==> config.mk <==
export PLATFORM = asap7
export DESIGN_NAME = range_counter_ctrl
export DESIGN_NICKNAME = d
export VERILOG_FILES = /design/src/rtl/range_counter_ctrl.sv
export SDC_FILE = /design/constraint.sdc
export NUM_CORES = 1
export LEC_CHECK = 0
export BUFFER_PORTS_ARGS = -buffer_cell BUFx2_ASAP7_75t_R
export CELL_PAD_IN_SITES_DETAIL_PLACEMENT = 0
export CELL_PAD_IN_SITES_GLOBAL_PLACEMENT = 1
export CORE_ASPECT_RATIO = 1.2
export CORE_UTILIZATION = 40
export CORNER = TC
export CTS_BUF_LIST = BUFx4_ASAP7_75t_R BUFx8_ASAP7_75t_R
export DETAILED_ROUTE_END_ITERATION = 10
export GPL_ROUTABILITY_DRIVEN = 0
export PLACE_DENSITY_LB_ADDON = 0.15
export SLEW_MARGIN = 40
export SYNTH_ARGS = -nofsm -noshare
export SYNTH_HDL_FRONTEND = slang
export SYNTH_SLANG_ARGS = --single-unit
==> constraint.sdc <==
# times in ps, capacitances in fF
create_clock -name clk -period 855 [get_ports clk]
set_clock_uncertainty 15 [all_clocks]
set_input_delay 171 -clock clk [delete_from_list [all_inputs] [get_ports clk]]
set_output_delay 171 -clock clk [all_outputs]
set_load 1 [all_outputs]
==> src/rtl/range_counter_ctrl.sv <==
// Bounded up/down sweep counter: a configuration handshake latches [lo,hi], the direction and
// the sweep count; start then runs sweeps with pause/abort control and wrap/done pulses.
module range_counter_ctrl #(
    parameter int WIDTH  = 8,
    parameter int PASS_W = 4
) (
    input  logic              clk,
    input  logic              rst,
    input  logic              cfg_valid,
    output logic              cfg_ready,
    input  logic [WIDTH-1:0]  cfg_lo,
    input  logic [WIDTH-1:0]  cfg_hi,
    input  logic [PASS_W-1:0] cfg_passes,
    input  logic              cfg_down,
    input  logic              start,
    input  logic              pause,
    input  logic              abort,
    output logic [WIDTH-1:0]  count,
    output logic              busy,
    output logic              wrap,
    output logic              done,
    output logic              cfg_err
);

    typedef enum logic [1:0] {IDLE, ARMED, RUN, PAUSE} state_t;

    state_t             state_reg;
    logic [WIDTH-1:0]   count_reg;
    logic [WIDTH-1:0]   lo_reg;
    logic [WIDTH-1:0]   hi_reg;
    logic [PASS_W-1:0]  passes_reg;
    logic [PASS_W-1:0]  pass_cnt_reg;
    logic               down_reg;
    logic               busy_reg;
    logic               cfg_ready_reg;
    logic               wrap_reg;
    logic               done_reg;
    logic               cfg_err_reg;

    logic [WIDTH-1:0]   start_val;
    logic [WIDTH-1:0]   end_val;
    logic [WIDTH-1:0]   cfg_start_val;
    logic [PASS_W:0]    pass_cnt_inc;
    logic               cfg_ok;
    logic               sweeps_left;
    logic               out_of_range;

    assign start_val     = down_reg ? hi_reg : lo_reg;
    assign end_val       = down_reg ? lo_reg : hi_reg;
    assign cfg_start_val = cfg_down ? cfg_hi : cfg_lo;
    assign cfg_ok        = (cfg_lo <= cfg_hi);
    // One extra bit so pass_cnt + 1 cannot overflow before the comparison.
    assign pass_cnt_inc  = {1'b0, pass_cnt_reg} + {{PASS_W{1'b0}}, 1'b1};
    assign sweeps_left   = (passes_reg == '0) || (pass_cnt_inc < {1'b0, passes_reg});
    assign out_of_range  = (count_reg < lo_reg) || (count_reg > hi_reg);

    always_ff @(posedge clk) begin
        if (rst) begin
            state_reg     <= IDLE;
            count_reg     <= '0;
            lo_reg        <= '0;
            hi_reg        <= '0;
            passes_reg    <= '0;
            pass_cnt_reg  <= '0;
            down_reg      <= 1'b0;
            busy_reg      <= 1'b0;
            cfg_ready_reg <= 1'b1;
            wrap_reg      <= 1'b0;
            done_reg      <= 1'b0;
            cfg_err_reg   <= 1'b0;
        end else begin
            wrap_reg    <= 1'b0;
            done_reg    <= 1'b0;
            cfg_err_reg <= 1'b0;
            case (state_reg)
                IDLE, ARMED: begin
                    if (state_reg == ARMED && abort) begin
                        state_reg <= IDLE;
                    end else begin
                        // An accepted handshake is always acted on, even alongside start.
                        if (cfg_valid) begin
                            if (!cfg_ok) begin
                                cfg_err_reg <= 1'b1;
                            end else begin
                                lo_reg       <= cfg_lo;
                                hi_reg       <= cfg_hi;
                                passes_reg   <= cfg_passes;
                                down_reg     <= cfg_down;
                                count_reg    <= cfg_start_val;
                                pass_cnt_reg <= '0;
                                state_reg    <= ARMED;
                            end
                        end
                        if (state_reg == ARMED && start) begin
                            state_reg     <= RUN;
                            busy_reg      <= 1'b1;
                            cfg_ready_reg <= 1'b0;
                        end
                    end
                end
                RUN: begin
                    if (abort) begin
                        state_reg     <= IDLE;
                        busy_reg      <= 1'b0;
                        cfg_ready_reg <= 1'b1;
                    end else if (pause) begin
                        state_reg <= PAUSE;
                    end else if (out_of_range) begin
                        count_reg <= start_val;
                    end else if (count_reg == end_val) begin
                        if (sweeps_left) begin
                            count_reg <= start_val;
                            wrap_reg  <= 1'b1;
                            if (!(&pass_cnt_reg)) begin
                                pass_cnt_reg <= pass_cnt_reg + 1'b1;
                            end
                        end else begin
                            done_reg      <= 1'b1;
                            state_reg     <= IDLE;
                            busy_reg      <= 1'b0;
                            cfg_ready_reg <= 1'b1;
                        end
                    end else if (down_reg) begin
                        count_reg <= count_reg - 1'b1;
                    end else begin
                        count_reg <= count_reg + 1'b1;
                    end
                end
                PAUSE: begin
                    if (abort) begin
                        state_reg     <= IDLE;
                        busy_reg      <= 1'b0;
                        cfg_ready_reg <= 1'b1;
                    end else if (!pause) begin
                        state_reg <= RUN;
                    end
                end
                default: state_reg <= IDLE;
            endcase
        end
    end

    assign count     = count_reg;
    assign busy      = busy_reg;
    assign cfg_ready = cfg_ready_reg;
    assign wrap      = wrap_reg;
    assign done      = done_reg;
    assign cfg_err   = cfg_err_reg;

endmodule

Yosys cells after proc, flatten, opt, wreduce, memory -nomap -nowiden

Cells that the tools add are included.

Bits in registers: 40
Bits of input ports: 27
Logic and storage cells: 123

$add $sub $neg: 4
Magnitude comparators: 4
Eq/ne operators: 26
Muxes and demuxes: 56
Bitwise gates (word level): 5
Reductions and logical operators: 16

Operators by type and width:

| operator                                          | count |
|---|---|
| 2-to-1 mux 8 bit                                  | 12 |
| 2-to-1 mux 4 bit                                  | 9 |
| != test 4 bit (second input constant)             | 6 |
| 2-to-1 mux 2 bit                                  | 11 |
| != test 2 bit (second input constant)             | 11 |
| 2-to-1 mux 1 bit                                  | 19 |
| case mux 8 bit (2 select lines)                   | 1 |
| != test 3 bit (second input constant)             | 5 |
| AND reduction 7 bit                               | 2 |
| AND reduction 10 bit                              | 1 |
| adder 8 x 1 -> 8 bit (second input constant)      | 1 |
| == test 8 bit                                     | 1 |
| greater-than comparator 8 bit                     | 1 |
| <= comparator 8 bit                               | 1 |
| less-than comparator 8 bit                        | 1 |
| case mux 4 bit (2 select lines)                   | 1 |
| AND reduction 4 bit                               | 2 |
| subtractor 8 x 1 -> 8 bit (second input constant) | 1 |
| case mux 1 bit (3 select lines)                   | 2 |
| case mux 2 bit (3 select lines)                   | 1 |
| AND reduction 6 bit                               | 1 |
| OR reduction 6 bit                                | 1 |
| adder 4 x 1 -> 5 bit (second input constant)      | 1 |
| less-than comparator 5 x 4 -> 1 bit               | 1 |
| 11 further kinds                                  | 18 |

Logic depth before layout (Yosys ltp)

Word-level depth: 9
Mapped depth: 10
Gate-level depth less buffers: 9

Worst setup path before layout

OpenSTA, ideal clock, no wires.

Path type: input to register
Start: input port cfg_lo[6]
End: register down_reg
Library setup time: 6.8 ps
Arrival time: 440.4 ps
Required time: 833.2 ps
Setup slack: 392.8 ps
Cell stages on the path: 9
Cell sequence: XNOR2x2 AND4x1 AND4x1 AOI21x1 OA21x2 BUFx2 BUFx2 OR3x1 OA211x2

Word-level cells in the longest chain between the ends: 2

Ends and longest elaborated chain:

| what                          | line | text |
|---|---|---|
| start: declaration            | 11   | `input logic [WIDTH-1:0] cfg_lo,` |
| <= comparator 8 bit           | 51   | `assign cfg_ok = (cfg_lo <= cfg_hi);` |
| AND reduction 4 bit (no line) | --   |  |
| end signal: assignment        | 88   | `down_reg <= cfg_down;` |
| end: declaration              | 33   | `logic down_reg;` |

Every way passes these cells.
A chain may end at the register's enable or synchronous reset.

Final worst setup path

Start: input port cfg_lo[6]
End: register hi_reg[0]

Word-level cells in the longest chain between the ends: 2

Ends and longest elaborated chain:

| what                          | line | text |
|---|---|---|
| <= comparator 8 bit           | 51   |  |
| AND reduction 4 bit (no line) | --   |  |
| end signal: assignment        | 86   | `hi_reg <= cfg_hi;` |
| end: declaration              | 30   | `logic [WIDTH-1:0] hi_reg;` |

Every way passes these cells.

==> flow_metrics.env <==
export IMPL_status="finished, final reports clean"
export IMPL_finalCritPeriodShare_pct=58.0
export IMPL_crit_arrival_ps=525
export IMPL_drc_errors=0
export IMPL_num_antenna_cells=0
export IMPL_cp_max_fo=15
export IMPL_hold_slack_ps=44.6
export IMPL_postLayoutCoreUtil_pct=45.2
export IMPL_synth_top_cell_area_share_pct=24.5
export IMPL_rsz0062_at_grt="false"
export IMPL_syn_nets=427
export IMPL_finalWorstSetupSlack_ps=359
export IMPL_path_buf_inv=2
export IMPL_final_max_slew_viol_count=0
export IMPL_track_usage_pct=8.15
export IMPL_via_per_inst=7.20
export IMPL_htreeDepth=2
export IMPL_syn_area_per_cell_um2=0.119
export IMPL_seq_area_um2=11.7
export IMPL_max_slew_margin_pct=56.0
export IMPL_slowest_stage="INVx1"
export IMPL_overflow=0
export IMPL_io_buffer_count=39
export IMPL_synth_warnings=1
export IMPL_num_io_pins=40
export IMPL_path_delay_family="simple AND/OR/NAND/NOR gates"
export IMPL_cts_buffers=5
export IMPL_clock_sinks=40
export IMPL_area_growth_pct=8.98
export IMPL_cts_setup_buffers=0
export IMPL_cts_hold_repair_buffers=0
export IMPL_first_pass_iters=4
export IMPL_synth_ff_type="DFFHQNx1"
export IMPL_cts_resized=0
export IMPL_synth_top_area_cell="DFFHQNx1"
export IMPL_slowest_delay_ps=73
export IMPL_critPathKind="input pin to flip-flop"
export IMPL_drive_gt1_share_pct=41.1
export IMPL_synth_most_common_cell="INVx1"
export IMPL_power_density_nw_per_um2=3590
export IMPL_cellLeakagePower_uw=0.0424
export IMPL_clk_path_buf_depth=2
export IMPL_crit_path_frequent_cell="AND4x1"
export IMPL_fin_area_um2=51.9
export IMPL_ys_types=47
export IMPL_drtIter0Drc=104
export IMPL_root_buffer="BUFx4"
export IMPL_netlist_area_um2=47.6
export IMPL_tightest_slew_ps=141
export IMPL_clk_latency_ps=56
export IMPL_cp_cell_sequence="BUFx2 > XNOR2x2 > AND4x1 > AND4x1 > AOI21x1 > OAI21x1 > NAND2x1 > INVx1 > OA211x2"
export IMPL_period_needed_ps=496
export IMPL_start_util_pct=41.5
export IMPL_grt_max_degree=39
export IMPL_clock_fmax_ghz=2.02
export IMPL_nNetsFinal=448
export IMPL_place_ws_ps=298
export IMPL_critPathRequiredTime_ps=884
export IMPL_num_vias=3652
export IMPL_netlist_instances=399
export IMPL_dpl_cell_area_um2=51.0
export IMPL_fp_row_count=43
export IMPL_maxCapViolCount=0
export IMPL_finalHoldViolCount=0
export IMPL_antenna_left=0
export IMPL_synth_seq_cells=40
export IMPL_nFillCells=635
export IMPL_setup_viol=0
export IMPL_fp_dieArea_um2=167
export IMPL_regToRegSetupSlack_ps=377
export IMPL_grt_pass1_vias=3554
export IMPL_async_reset_ff_share_pct=0
export IMPL_synth_common_cells="INVx1 (58), OA211x2 (47), DFFHQNx1 (40)"
export IMPL_clk_pin_slew_ps=23
export IMPL_die_h_um=13.9
export IMPL_die_x_um=12.0
export IMPL_finalSetupTns_ps=0
export IMPL_synth_area_leaders="DFFHQNx1 (25%), OA211x2 (12%), XNOR2x2 (6.4%)"
export IMPL_core_area_um2=115
export IMPL_endpoint_kind="flip-flop"
export IMPL_grt_pass1_wl_mm=1.71
export IMPL_hold_class="flip-flop to flip-flop"
export IMPL_ir_drop_v=0.00113
export IMPL_wl_m3_um=581
export IMPL_multi_input_area_um2=31.2
export IMPL_dr_wl_m4_um=47
export IMPL_wl_m2_um=423
export IMPL_drt_total_wl_mm=1.09
export IMPL_seq_area_frac_synth_pct=24.5
export IMPL_wire_per_inst_um=2.15
export IMPL_cp_start_kind="input pin"
export IMPL_cts_tree="done"
export IMPL_dp_hpwl_um=844
==> final timing paths <==
path	from	to	depth (start not counted)
worst max-delay path	cfg_lo[6]	hi_reg[0]$_SDFFE_PP0P_	9
worst min-delay path	busy$_SDFFE_PP0P_	busy$_SDFFE_PP0P_	1
worst max register to register	count[3]$_SDFFE_PP0P_	count[1]$_SDFFE_PP0P_	8
worst min register to register	busy$_SDFFE_PP0P_	busy$_SDFFE_PP0P_	1
==> cell type report <==
class	instances	area share, %
flip-flops and latches	40	22.5
inverters	61	5.29
clock buffers	8	1.71
multi-input cells	273	60.2
well taps	86	4.84
repair buffers	39	5.48
==> layout by cell type (no fill, tap or decap), types with 2 or more instances in the layout <==
master,instances
BUFx4,7
NOR3x1,4
AOI211x1,4
NAND2x1,25
AOI22x1,4
INVx2,3
DFFHQNx1,40
OA33x2,2
NOR2x1,6
OA21x2,13
OR4x1,8
BUFx2,39
AO32x1,3
NAND3x1,2
INVx1,57
XNOR2x2,19
AOI21x1,5
OA22x2,2
AO22x1,7
OAI21x1,6
OR3x1,24
AND2x2,23
AO21x1,27
AO211x2,2
OA31x2,2
AO221x1,7
AO31x2,2
AND4x1,8
AND3x1,5
OA211x2,47
OR2x2,3
==> cell families (layout without fill, tap and decap cells) <==
group | Yosys count | count (layout) | synth area share (%)
compound gates | 139 | 139 | 35.7
xor+xnor | 21 | 21 | 7.11
fa+ha+maj | 2 | 2 | 0.705
buf+inv | 86 | 108 | 9.90
flops | 40 | 40 | 24.5
simple gates | 111 | 111 | 22.1
==> power by group <==
group          internal, µW  switching, µW  total (µW)
logic                  39.5           38.8        78.3
registers              62.7           8.29        71.0
clock network          18.6           18.1        36.7
==> metrics by stage <==
stage / total power, µW / cells
detailed placement: 152 / 499
CTS: 186 / 507
global route: 193 / 507
global placement: 151 / 499
finish: 186 / 507
floorplan: 141 / 399
==> metal layers <==
| metal | share of wire (%) | GRT usage [%] |
|---|---|---|
| M5 | 3.6 | 2.48 |
| M4 | 4.3 | 1.65 |
| M7 | 0 | 0 |
| M2 | 39 | 17.0 |
| M3 | 53 | 18.0 |
| M6 | 0 | 0 |
No activity file was read; power rests on OpenSTA's default activity.
